**src/rtl/sync_fifo_lvl.sv**
```systemverilog
// sync_fifo_lvl: single-clock FIFO with occupancy count, programmable
// almost-full/almost-empty thresholds, overflow/underflow pulses and a
// selectable read mode (registered read or first-word-fall-through).
// Any DEPTH >= 2 is supported; pointers wrap explicitly, so DEPTH need not
// be a power of two.
//
// Ports:
//   clk            clock, rising edge
//   rst            synchronous active-high reset
//   i_wr_en        write request
//   i_wr_data      write data
//   i_rd_en        read request (FWFT: acknowledge/pop of the head word)
//   o_rd_data      read data
//   o_rd_valid     o_rd_data holds a valid word
//   o_full         count == DEPTH
//   o_empty        count == 0
//   o_almost_full  count >= AF_LEVEL
//   o_almost_empty count <= AE_LEVEL
//   o_count        current occupancy, 0..DEPTH
//   o_overflow     1-cycle pulse: write rejected
//   o_underflow    1-cycle pulse: read rejected
module sync_fifo_lvl #(
  parameter int DATA_WIDTH = 8,
  parameter int DEPTH      = 16,
  parameter bit FWFT       = 1'b0,
  parameter int AF_LEVEL   = DEPTH - 2,
  parameter int AE_LEVEL   = 2
) (
  input  logic                         clk,
  input  logic                         rst,
  input  logic                         i_wr_en,
  input  logic [DATA_WIDTH-1:0]        i_wr_data,
  input  logic                         i_rd_en,
  output logic [DATA_WIDTH-1:0]        o_rd_data,
  output logic                         o_rd_valid,
  output logic                         o_full,
  output logic                         o_empty,
  output logic                         o_almost_full,
  output logic                         o_almost_empty,
  output logic [$clog2(DEPTH+1)-1:0]   o_count,
  output logic                         o_overflow,
  output logic                         o_underflow
);

  localparam int PW = (DEPTH > 1) ? $clog2(DEPTH) : 1;
  localparam int CW = $clog2(DEPTH + 1);

  localparam logic [PW-1:0] PtrMax = PW'(DEPTH - 1);
  localparam logic [CW-1:0] DepthC = CW'(DEPTH);
  localparam logic [CW-1:0] AfLvl  = CW'(AF_LEVEL);
  localparam logic [CW-1:0] AeLvl  = CW'(AE_LEVEL);

  // Elaboration-time parameter checks
  if (DEPTH < 2) begin : g_bad_depth
    $error("sync_fifo_lvl: DEPTH must be >= 2");
  end
  if (DATA_WIDTH < 1) begin : g_bad_width
    $error("sync_fifo_lvl: DATA_WIDTH must be >= 1");
  end
  if ((AF_LEVEL < 1) || (AF_LEVEL > DEPTH)) begin : g_bad_af
    $error("sync_fifo_lvl: AF_LEVEL must be in 1..DEPTH");
  end
  if ((AE_LEVEL < 0) || (AE_LEVEL >= DEPTH)) begin : g_bad_ae
    $error("sync_fifo_lvl: AE_LEVEL must be in 0..DEPTH-1");
  end

  logic [DATA_WIDTH-1:0] r_mem [DEPTH];
  logic [PW-1:0]         r_wr_ptr;
  logic [PW-1:0]         r_rd_ptr;
  logic [CW-1:0]         r_count;
  logic [CW-1:0]         w_count_nxt;
  logic                  r_overflow;
  logic                  r_underflow;

  logic w_empty;
  logic w_full;
  logic w_rd_acc;
  logic w_wr_acc;

  assign w_empty  = (r_count == '0);
  assign w_full   = (r_count == DepthC);
  assign w_rd_acc = i_rd_en & ~w_empty;
  // A write into a full FIFO is still taken when a read frees a slot this cycle
  assign w_wr_acc = i_wr_en & (~w_full | w_rd_acc);

  always_comb begin
    w_count_nxt = r_count;
    unique case ({w_wr_acc, w_rd_acc})
      2'b10:   w_count_nxt = r_count + 1'b1;
      2'b01:   w_count_nxt = r_count - 1'b1;
      default: w_count_nxt = r_count;
    endcase
  end

  always_ff @(posedge clk) begin
    if (rst) begin
      r_wr_ptr    <= '0;
      r_rd_ptr    <= '0;
      r_count     <= '0;
      r_overflow  <= 1'b0;
      r_underflow <= 1'b0;
    end else begin
      if (w_wr_acc) begin
        r_wr_ptr <= (r_wr_ptr == PtrMax) ? '0 : r_wr_ptr + 1'b1;
      end
      if (w_rd_acc) begin
        r_rd_ptr <= (r_rd_ptr == PtrMax) ? '0 : r_rd_ptr + 1'b1;
      end
      r_count     <= w_count_nxt;
      r_overflow  <= i_wr_en & ~w_wr_acc;
      r_underflow <= i_rd_en & w_empty;
    end
  end

  // Storage is not reset; writes during the reset cycle are dropped
  always_ff @(posedge clk) begin
    if (!rst && w_wr_acc) begin
      r_mem[r_wr_ptr] <= i_wr_data;
    end
  end

  if (FWFT) begin : g_fwft
    // Head word is always presented; valid whenever the FIFO holds data
    assign o_rd_data  = r_mem[r_rd_ptr];
    assign o_rd_valid = ~w_empty;
  end else begin : g_reg_read
    logic [DATA_WIDTH-1:0] r_rd_data;
    logic                  r_rd_valid;

    always_ff @(posedge clk) begin
      if (rst) begin
        r_rd_data  <= '0;
        r_rd_valid <= 1'b0;
      end else begin
        r_rd_valid <= w_rd_acc;
        if (w_rd_acc) begin
          r_rd_data <= r_mem[r_rd_ptr];
        end
      end
    end

    assign o_rd_data  = r_rd_data;
    assign o_rd_valid = r_rd_valid;
  end

  // Flags decode the registered count only, so they lag the op by one cycle
  assign o_full         = w_full;
  assign o_empty        = w_empty;
  assign o_almost_full  = (r_count >= AfLvl);
  assign o_almost_empty = (r_count <= AeLvl);
  assign o_count        = r_count;
  assign o_overflow     = r_overflow;
  assign o_underflow    = r_underflow;

endmodule

```
**config.mk**
```make
export PLATFORM = asap7
export DESIGN_NAME = sync_fifo_lvl
export DESIGN_NICKNAME = d
export VERILOG_FILES = /design/src/rtl/sync_fifo_lvl.sv
export SDC_FILE = /design/constraint.sdc
export NUM_CORES = 1
export LEC_CHECK = 0
export ABC_AREA = 1
export BUFFER_PORTS_ARGS = -buffer_cell BUFx4_ASAP7_75t_R
export CAP_MARGIN = 30
export CORE_MARGIN = 1
export CORE_UTILIZATION = 35
export CORNER = TC
export CTS_BUF_LIST = BUFx2_ASAP7_75t_R
export CTS_CLUSTER_SIZE = 30
export DETAILED_ROUTE_END_ITERATION = 6
export SYNTH_ARGS = -nofsm -noshare
export SYNTH_HDL_FRONTEND = slang
export SYNTH_SLANG_ARGS = --single-unit
```
**constraint.sdc**
```tcl
# times in ps, capacitances in fF
create_clock -name clk -period 317 [get_ports clk]
set_input_delay 31.7 -clock clk [delete_from_list [all_inputs] [get_ports clk]]
set_output_delay 31.7 -clock clk [all_outputs]
set_load 3 [all_outputs]
```
==> run_results.csv, run 1 <==
group,metric,value,unit
sta,hold_violations,0,
worst_setup_path,rr_endpoint,"o_count[3]",
cts,cts_made_buffers,17,
power,worst_ir_drop_vdd,4020,uV
synthesis,synth_cell_types,31,
synthesis,syn_area,125,um2
die,core,351,um2
synthesis,avgSynthCellArea,0.120,um2
drt,dr_wl_m3,1.21,mm
finish,layout.nets,1106,
drt,dr.pass1.iters,2,
global_route,grt_start_max_net_pins,33,
worst_setup_path,crit_path_max_fanout,3,
min_path,holdCritStartpoint,"i_wr_data[5]",
drt,drc,0,
finish,utilization,38.3,%
drt,drtIter0Drc,141,
sta,slew_violations,0,
finish,syn2layout_area_growth,7.59,%
drt,m4_wirelength,178,um
synthesis,synth_top_area_share,35.5,%
die,num_rows,69,
worst_setup_path,crit_cells,12,
drt,via_count,8251,
worst_setup_path,start_kind,"flop",
power,power_density,12900,nW/um2
run_status,status,"finished clean",
drt,final_antenna_net_count,0,
drt,wl_m2,1.18,mm
worst_setup_path,cp_top_family,"flip-flops",
worst_setup_path,r2r-start,"o_count[3]",
sta,setup_violations,0,
worst_setup_path,crit_end,"o_count[3]",
worst_setup_path,crit_required,391,ps
die,ios,32,
synthesis,yosysSeqAreaShare,35.5,%
die,die_w,20.9,um
sta,min_period,314,ps
worst_setup_path,crit_type,"reg2reg",
drt,drt-wirelength-per-cell,2.09,um
worst_setup_path,end_kind,"flop",
cts,clockRootBuffer,"BUFx2",
sta,maxSlewHeadroom,59.0,%
sta,tightest_slew,131,ps
finish,final_cells,1241,
worst_setup_path,path_buf_inv,2,
synthesis,synth_warnings,1,
cts,cts.sinks,152,
finish,mostFrequentLayoutCell,"NOR2x1",
synthesis,yosys.area.top_type,"DFFHQNx1",
cts,cts_buffer_depth,2,
cts,clk_pin_slew,45,ps
worst_setup_path,path_cells,"NAND2x2 -> NOR2x1 -> AOI21x1 -> NAND2x1 -> INVx2 -> FAx1 -> INVx1 -> FAx1 -> XOR2x2 -> NAND3x1 -> OA21x2 -> AOI21x1",
sta,rsz0062_at_grt,"yes",
sta,fmax,3180,MHz
worst_setup_path,setup.worst_path.start,"o_count[3]",
drt,drt-total-wl,2.59,mm
worst_setup_path,reg2regPathDepth,12,
placed_design,place_hpwl,1.81,mm
synthesis,async_flop_share,0,%
die,die_height,20.9,um
global_route,grt_pass1_vias,7550,
global_route,grt_pass1_wl,4.04,mm
drt,via_per_inst,6.65,
flow_run,drv_cap,0,
power,power,1.74,mW
die,start_util,35.6,%
min_path,hp-class,"in2reg",
global_route,overflow,0,
synthesis,synth-seq-cells,152,
placed_design,io_buffers,31,
worst_setup_path,cpPeakStageDelay,72,ps
synthesis,netlist_instances,1037,
placed_design,gp_congestion,0.569,
synthesis,ys.flop_type,"DFFHQNx1",
worst_setup_path,crit_arrival,388,ps
placed_design,dp_cells,1186,
finish,drive_gt1_share,19.8,%
global_route,track_usage,7.44,%
sta,clock_skew,9.69,ps
worst_setup_path,slowest_stage,"DFFHQNx2",
worst_setup_path,rrSetupSlack,3,ps
cts,htree_levels,4,
power,total_leakage_power,120,nW
cts,cts_tree,"built",
sta,finalCritPeriodShare,99.2,%
die,die-area,437,um2
cts,clk_latency,86,ps
finish,mostFrequentLayoutCells,"260 x NOR2x1, 169 x AOI21x1, 150 x DFFHQNx1",
synthesis,synthTopCellsByArea,"DFFHQNx1 35%, NOR2x1 18%, AOI21x1 16%",
finish,insertedDiodeCount,0,
synthesis,synth_fp_nets,1051,
where the power goes:
group	leakage, nW	switching [mW]	internal (mW)	total, mW
Combinational	83.5	0.398	0.302	0.700
Clock	2.26	0.212	0.0710	0.283
Sequential	33.9	0.0429	0.712	0.755
Total	120	0.653	1.08	1.74
metal layers:
layer | track usage [%] | part of all wire, % | vias up
M1 | - | - | 3351
M2 | 19.1 | 46 | 4593
M3 | 14.2 | 47 | 289
M4 | 1.70 | 6.9 | 18
M5 | 1.17 | 0.93 | 0
M6 | 0 | 0 | 0
M7 | 0 | 0 | -
metrics by stage:
step	setup TNS [ps]	setup WS, ps	cell area (um2)	hold slack [ps]
4_1_cts	0	0.582	134	1.50
2_1_floorplan	-65.1	-28.4	125	34.3
3_5_place_dp	0	4.00	130	62.7
3_3_place_gp	0	6.34	130	62.7
5_1_grt	-24.5	-7.36	134	0.298
6_report	0	2.62	134	7.67
cell usage after synthesis (6+ instances only):
cell type  count
OA21x2        36
INVx1        148
AND3x1        11
AND2x2        12
AOI21x1      169
NOR2x1       260
OAI21x1       13
AO22x1         6
AO21x1        70
NAND2x1       41
BUFx2         51
BUFx6f         9
OR3x1          8
DFFHQNx1     152
AOI221x1       7
NAND2x2       13
how the worst min path moves through the flow:
stage / to / cells after the start
global route: r_mem[10][5] / 4
CTS: r_mem[10][2] / 4
floorplan: o_underflow / 1
finish: r_mem[10][5] / 4
detailed placement: o_underflow / 2
global placement: o_underflow / 2
what timing repair did:
action,CTS,global route
setup buffers,1,1
hold buffers,17,6
resized for setup,0,4
endpoints found under the setup margin,1,39
hold endpoints to repair,147,10
pin swaps,3,10
state kept, by name (all words and copies together), names as in the netlist:
| name | cells |
|---|---|
| o_overflow | 1 |
| o_underflow | 1 |
| r_rd_ptr | 4 |
| r_wr_ptr | 4 |
| o_rd_data | 8 |
| o_rd_valid | 1 |
| o_count | 5 |
| r_mem | 128 |
layout make-up:
cell class,instances,area (um2)
Clock inverter,13,1.01
Timing Repair Buffer,112,10.6
Multi-Input combinational cell,661,66.7
Fill cell,1810,217
Clock buffer,17,1.24
Inverter,148,6.50
Tap cell,138,4.02
Sequential cell,152,44.4
kinds of logic after synthesis:
kind of cell             after synthesis  share of synthesized area [%]
AND/OR/NAND/NOR                      354                           25.9
AO/OA/AOI/OAI                        302                           26.7
buffers and inverters                224                           11.2
flip-flops                           152                           35.5
XOR/XNOR                               3                          0.385
adder cells (fa/ha/maj)                2                          0.327
worst register-to-register path, stage delays in order, from the launching register on:
cell	delay (ps)
DFFHQNx2	72
NAND2x2	19
NOR2x1	14
AOI21x1	17
NAND2x1	16
INVx2	13
FAx1	17
INVx1	27
FAx1	25
XOR2x2	43
NAND3x1	10
OA21x2	21
AOI21x1	11
Power figures use the tool's default switching activity.
==> inputs of run 2 (changes only) <==
--- a/config.mk
+++ b/config.mk
@@ -14,6 +14,7 @@
 export CTS_BUF_LIST = BUFx2_ASAP7_75t_R
 export CTS_CLUSTER_SIZE = 30
 export DETAILED_ROUTE_END_ITERATION = 6
+export PLACE_DENSITY = 0.53
 export SYNTH_ARGS = -nofsm -noshare
 export SYNTH_HDL_FRONTEND = slang
 export SYNTH_SLANG_ARGS = --single-unit
==> run 2 against run 1 <==
  * The flow now finishes with violations (negative setup slack)
  * Routed wire length increased by 5.7%
  * Global-route usage up 0.38 points
  * Worst setup slack worse by 6.0 ps
  * Final area rose by 3.1%
  * Maximum frequency fell by 1.9%
  * Highest routed layer unchanged
  * Sequential power about the same
  * Sequential cell count unchanged
  * Via count increased by 0.61%
  * Largest power group unchanged
  * Worst hold slack improved by 4.6 ps
  * Critical path depth unchanged
==> run_results.csv, run 2 (synthesis results as in run 1) <==
group,metric,value,unit
drt,drt-total-wl,2.74,mm
cts,htree_levels,4,
sta,tightest_slew,131,ps
finish,mostFrequentLayoutCells,"260 x NOR2x1, 169 x AOI21x1, 150 x DFFHQNx1",
cts,cts.sinks,152,
sta,setup_violations,1,
sta,slew_violations,0,
die,start_util,35.6,%
sta,maxSlewHeadroom,59.1,%
worst_setup_path,reg2regPathDepth,12,
drt,via_per_inst,6.53,
sta,fmax,3120,MHz
sta,rsz0062_at_grt,"yes",
sta,hold_violations,0,
global_route,grt_pass1_vias,7401,
power,worst_ir_drop_vdd,3900,uV
global_route,track_usage,7.82,%
cts,clockRootBuffer,"BUFx2",
finish,syn2layout_area_growth,10.9,%
cts,clk_pin_slew,45,ps
drt,final_antenna_net_count,0,
worst_setup_path,crit_required,394,ps
placed_design,dpl_cell_area,131,um2
die,die_height,20.9,um
die,ios,32,
finish,final_cells,1271,
sta,clock_skew,9.00,ps
finish,mostFrequentLayoutCell,"NOR2x1",
flow_run,drv_cap,0,
finish,layout.nets,1134,
worst_setup_path,crit_type,"reg2reg",
die,core,351,um2
finish,largest_reg_flops,128,
run_status,status,"complete, but fails checks",
die,die_w,20.9,um
power,power_density,12800,nW/um2
cts,cts_made_buffers,17,
min_path,hold_path_depth,7,
worst_setup_path,start_kind,"flop",
power,switchingPower,0.668,mW
global_route,overflow,0,
global_route,grt_pass1_wl,4.19,mm
power,clkPwrFrac,16.8,%
die,die-area,437,um2
drt,drt-wirelength-per-cell,2.15,um
drt,m4_wirelength,157,um
sta,min_period,320,ps
sta,finalCritPeriodShare,101,%
cts,clk_latency,91,ps
drt,dr_wl_m3,1.24,mm
drt,top_layer_used,"M5",
placed_design,dp_cells,1185,
placed_design,gp_congestion,0.558,
power,seqPwrFrac,42.5,%
drt,wl_m2,1.31,mm
min_path,hp-class,"in2reg",
finish,drive_gt1_share,22.0,%
finish,insertedDiodeCount,0,
sta,postLayoutSetupSlackWorst,-3.37,ps
placed_design,place_hpwl,1.83,mm
global_route,grt_start_max_net_pins,45,
run_status,violations,"negative setup slack",
power,p_sw_share,37.7,%
power,share_comb_of_total_power,40.7,%
drt,drtIter0Drc,109,
cts,cts_tree,"built",
die,num_rows,69,
finish,finalInstanceArea,139,um2
power,total_leakage_power,128,nW
placed_design,io_buffers,31,
cts,cts_buffer_depth,2,
drt,drc,0,
drt,via_count,8301,
worst_setup_path,end_kind,"flop",
power,p_int,1.11,mW
drt,dr.pass1.iters,3,
worst_setup_path,crit_path_max_fanout,3,
worst_setup_path,crit_arrival,397,ps
finish,top_register,"r_mem",
==> run 2: path summary, 6_finish.rpt <==
path | start | to | slack [ps]
setup reg to reg | o_count[2] | o_count[3] | -3
hold reg to reg | r_mem[10][0] | r_mem[10][0] | 61
hold / removal | i_wr_en | o_count[4] | 12
setup / recovery | o_count[2] | o_count[3] | -3
==> run 2: layout make-up <==
| type | instances | area, um2 |
|---|---|---|
| Fill cell | 1795 | 213 |
| Multi-Input combinational cell | 662 | 67.1 |
| Sequential cell | 152 | 44.4 |
| Timing Repair Buffer | 139 | 14.2 |
| Inverter | 148 | 6.50 |
| Tap cell | 138 | 4.02 |
| Clock buffer | 19 | 1.39 |
| Clock inverter | 13 | 1.01 |
==> run 2: stage by stage <==
step	util, %	hold slack, ps	power, mW	setup WS [ps]	TNS (ps)
final	39.5	12.3	1.77	-3.37	-3.37
after floorplan	-	34.3	1.34	-28.4	-65.1
after global routing	39.5	1.89	1.84	-16.8	-316
after global placement	37.2	63.1	1.48	-5.09	-147
after CTS	38.6	0.373	1.77	-4.81	-4.81
after detailed placement	37.2	63.2	1.48	-7.23	-311
==> run 2: power by group through the flow <==
stage | Sequential [mW] | Clock (mW) | Combinational, mW
CTS | 0.756 | 0.303 | 0.712
global route | 0.759 | 0.322 | 0.761
floorplan | 0.777 | 0 | 0.559
global placement | 0.783 | 0 | 0.701
finish | 0.754 | 0.298 | 0.722
detailed placement | 0.784 | 0 | 0.701
==> run 2: what timing repair did <==
| item | in CTS | in global routing |
|---|---|---|
| hold buffers | 24 | 6 |
| setup buffers | 5 | 17 |
| cloned | 0 | 2 |
| setup endpoints to repair | 118 | 121 |
| gates resized for setup | 5 | 17 |
| hold endpoints to repair | 147 | 36 |
| pin swaps | 4 | 14 |
==> run 2: worst max-delay path, cell delays in order, from the launching register on <==
cell and delay (ps):
DFFHQNx1 71, NAND2x2 20, NOR2x1 13, AOI21x1 17, NAND2x1 16, INVx2 13
FAx1 17, INVx1 27, FAx1 26, XOR2x2 43, NAND3x1 11, OA21x2 19
AOI21x1 11
==> run 2: metal layers <==
| metal | track usage, % | vias up |
|---|---|---|
| M7 | 0 | - |
| M6 | 0 | 0 |
| M5 | 1.45 | 0 |
| M4 | 1.92 | 20 |
| M3 | 14.1 | 267 |
| M2 | 20.7 | 4603 |
| M1 | - | 3411 |
==> inputs of run 3 (changes only) <==
--- a/config.mk
+++ b/config.mk
@@ -6,7 +6,7 @@
 export NUM_CORES = 1
 export LEC_CHECK = 0
 export ABC_AREA = 1
-export BUFFER_PORTS_ARGS = -buffer_cell BUFx4_ASAP7_75t_R
+export BUFFER_PORTS_ARGS = -buffer_cell BUFx2_ASAP7_75t_R
 export CAP_MARGIN = 30
 export CORE_MARGIN = 1
 export CORE_UTILIZATION = 35
==> run 3 against run 2 <==
  * The run still ends with negative setup slack unresolved
  * Register-to-register slack hardly changed
  * Sequential cell count unchanged
  * Count of clock-buffer cells in the layout fell by 1
  * Sequential power about the same
  * Highest routed layer unchanged
==> run_results.csv, run 3 (synthesis results as in run 1) <==
group,metric,value,unit
run_status,status,"complete, but fails checks",
run_status,violations,"negative setup slack",
die,die_w,20.9,um
placed_design,dpl_cell_area,130,um2
finish,syn2layout_area_growth,7.84,%
sta,timing.hold.ws,12.1,ps
min_path,hp-class,"in2reg",
cts,htree_levels,4,
cts,clockRootBuffer,"BUFx2",
cts,clk_latency,88,ps
die,core,351,um2
drt,via_per_inst,6.70,
drt,wl_m2,1.36,mm
placed_design,pre_cts_ws,3.42,ps
sta,rsz0062_at_grt,"yes",
worst_setup_path,end_kind,"flop",
power,worst_ir_drop_vdd,3570,uV
worst_setup_path,reg2regPathDepth,12,
min_path,hold_path_depth,5,
die,num_rows,69,
worst_setup_path,crit_arrival,391,ps
finish,seqCellArea,44.4,um2
global_route,grt_pass1_vias,7322,
worst_setup_path,crit_required,387,ps
sta,hold_violations,0,
sta,tightest_slew,131,ps
drt,via_count,8313,
die,die_height,20.9,um
drt,drt-wirelength-per-cell,2.23,um
cts,cts_tree,"built",
finish,drive_gt1_share,20.1,%
sta,maxSlewHeadroom,59.2,%
drt,drc,0,
cts,cts_buffer_depth,2,
placed_design,io_buffers,31,
die,ios,32,
global_route,grt_start_max_net_pins,30,
worst_setup_path,start_kind,"flop",
sta,postLayoutSetupSlackWorst,-3.99,ps
global_route,grt_pass1_wl,4.14,mm
finish,top_register,"r_mem",
finish,insertedDiodeCount,0,
finish,mostFrequentLayoutCells,"260 x NOR2x1, 169 x AOI21x1, 150 x DFFHQNx1",
drt,final_antenna_net_count,0,
drt,m4_wirelength,161,um
sta,fmax,3120,MHz
cts,cts.sinks,152,
drt,dr_wl_m3,1.21,mm
finish,finalInstanceArea,135,um2
finish,largest_reg_flops,128,
sta,min_period,321,ps
power,power_density,12800,nW/um2
drt,drt-total-wl,2.76,mm
worst_setup_path,crit_path_max_fanout,3,
power,total_leakage_power,121,nW
finish,n_fill_cell,1789,
worst_setup_path,crit_type,"reg2reg",
global_route,track_usage,7.76,%
flow_run,drv_cap,0,
sta,slew_violations,0,
placed_design,place_hpwl,1.90,mm
die,start_util,35.6,%
cts,clk_pin_slew,36,ps
global_route,overflow,0,
drt,dr.pass1.iters,3,
sta,finalCritPeriodShare,101,%
placed_design,gp_congestion,0.566,
finish,multi_input_area,67.2,um2
finish,layout.nets,1104,
sta,clock_skew,9.59,ps
sta,setup_violations,1,
cts,cts_made_buffers,17,
drt,drtIter0Drc,108,
die,die-area,437,um2
finish,mostFrequentLayoutCell,"NOR2x1",
## run 3: changes by cell type in the layout (fill, tap and decap cells not counted), moves of 2 or more
cell,change
NAND2x2,+3
INVx5,-3
INVx2,+4
BUFx2,+16
BUFx10,+2
INVx4,-2
BUFx4,-32
NAND2x1,-3
BUFx3,-7
BUFx6f,-9
## run 3: metrics by stage
stage	utilization, %	cells	TNS [ps]	total power [mW]
floorplan	-	1037	-65.1	1.34
global placement	37.0	1189	0	1.47
detailed placement	37.0	1189	0	1.47
CTS	38.0	1237	-5.04	1.73
global route	38.4	1240	-353	1.79
finish	38.4	1240	-3.99	1.73
## run 3: cell type report
cell class | count | share of cell area [%]
multi-input cells | 662 | 49.9
flip-flops and latches | 152 | 32.9
repair buffers | 109 | 7.82
inverters | 148 | 4.83
well taps | 138 | 2.99
clock buffers | 18 | 0.974
clock inverters | 13 | 0.617
## run 3: final timing paths
kind | startpoint | to | slack (ps)
max reg2reg | o_count[1] | o_count[3] | -4
min reg2reg | r_mem[5][1] | r_mem[5][1] | 62
min | i_rd_en | o_rd_valid | 12
max | o_count[1] | o_count[3] | -4
## run 3: repair_timing
action / in CTS / in global routing
gates resized for setup: 0 / 17
endpoints found under the setup margin: 12 / 86
setup buffers: 1 / 2
hold endpoints to repair: 55 / 0
hold buffers: 16 / 0
cloned: 0 / 1
pin swaps: 1 / 17
## run 3: critical path, cell delays in order, from the launching register on
cell and delay (ps):
DFFHQNx1 69, NAND2x2 18, NOR2x1 15, AOI21x1 17, NAND2x1 16, INVx2 14, FAx1 18, INVx1 28
FAx1 26, XOR2x2 43, NAND3x1 11, OA21x2 19, AOI21x1 12
## run 3: where the power goes
group	switching [mW]	total [mW]	internal, mW
registers	0.0453	0.757	0.712
clock network	0.209	0.278	0.0696
logic	0.402	0.690	0.289
## run 3: metal layers
layer  global-route usage [%]  vias to the layer above  share of wire [%]
M1                          -                     3350                  -
M2                       21.2                     4659                 49
M3                       13.8                      277                 44
M4                       1.77                       27                5.8
M5                       1.13                        0               0.94
M6                          0                        0                  0
M7                          0                        -                  0
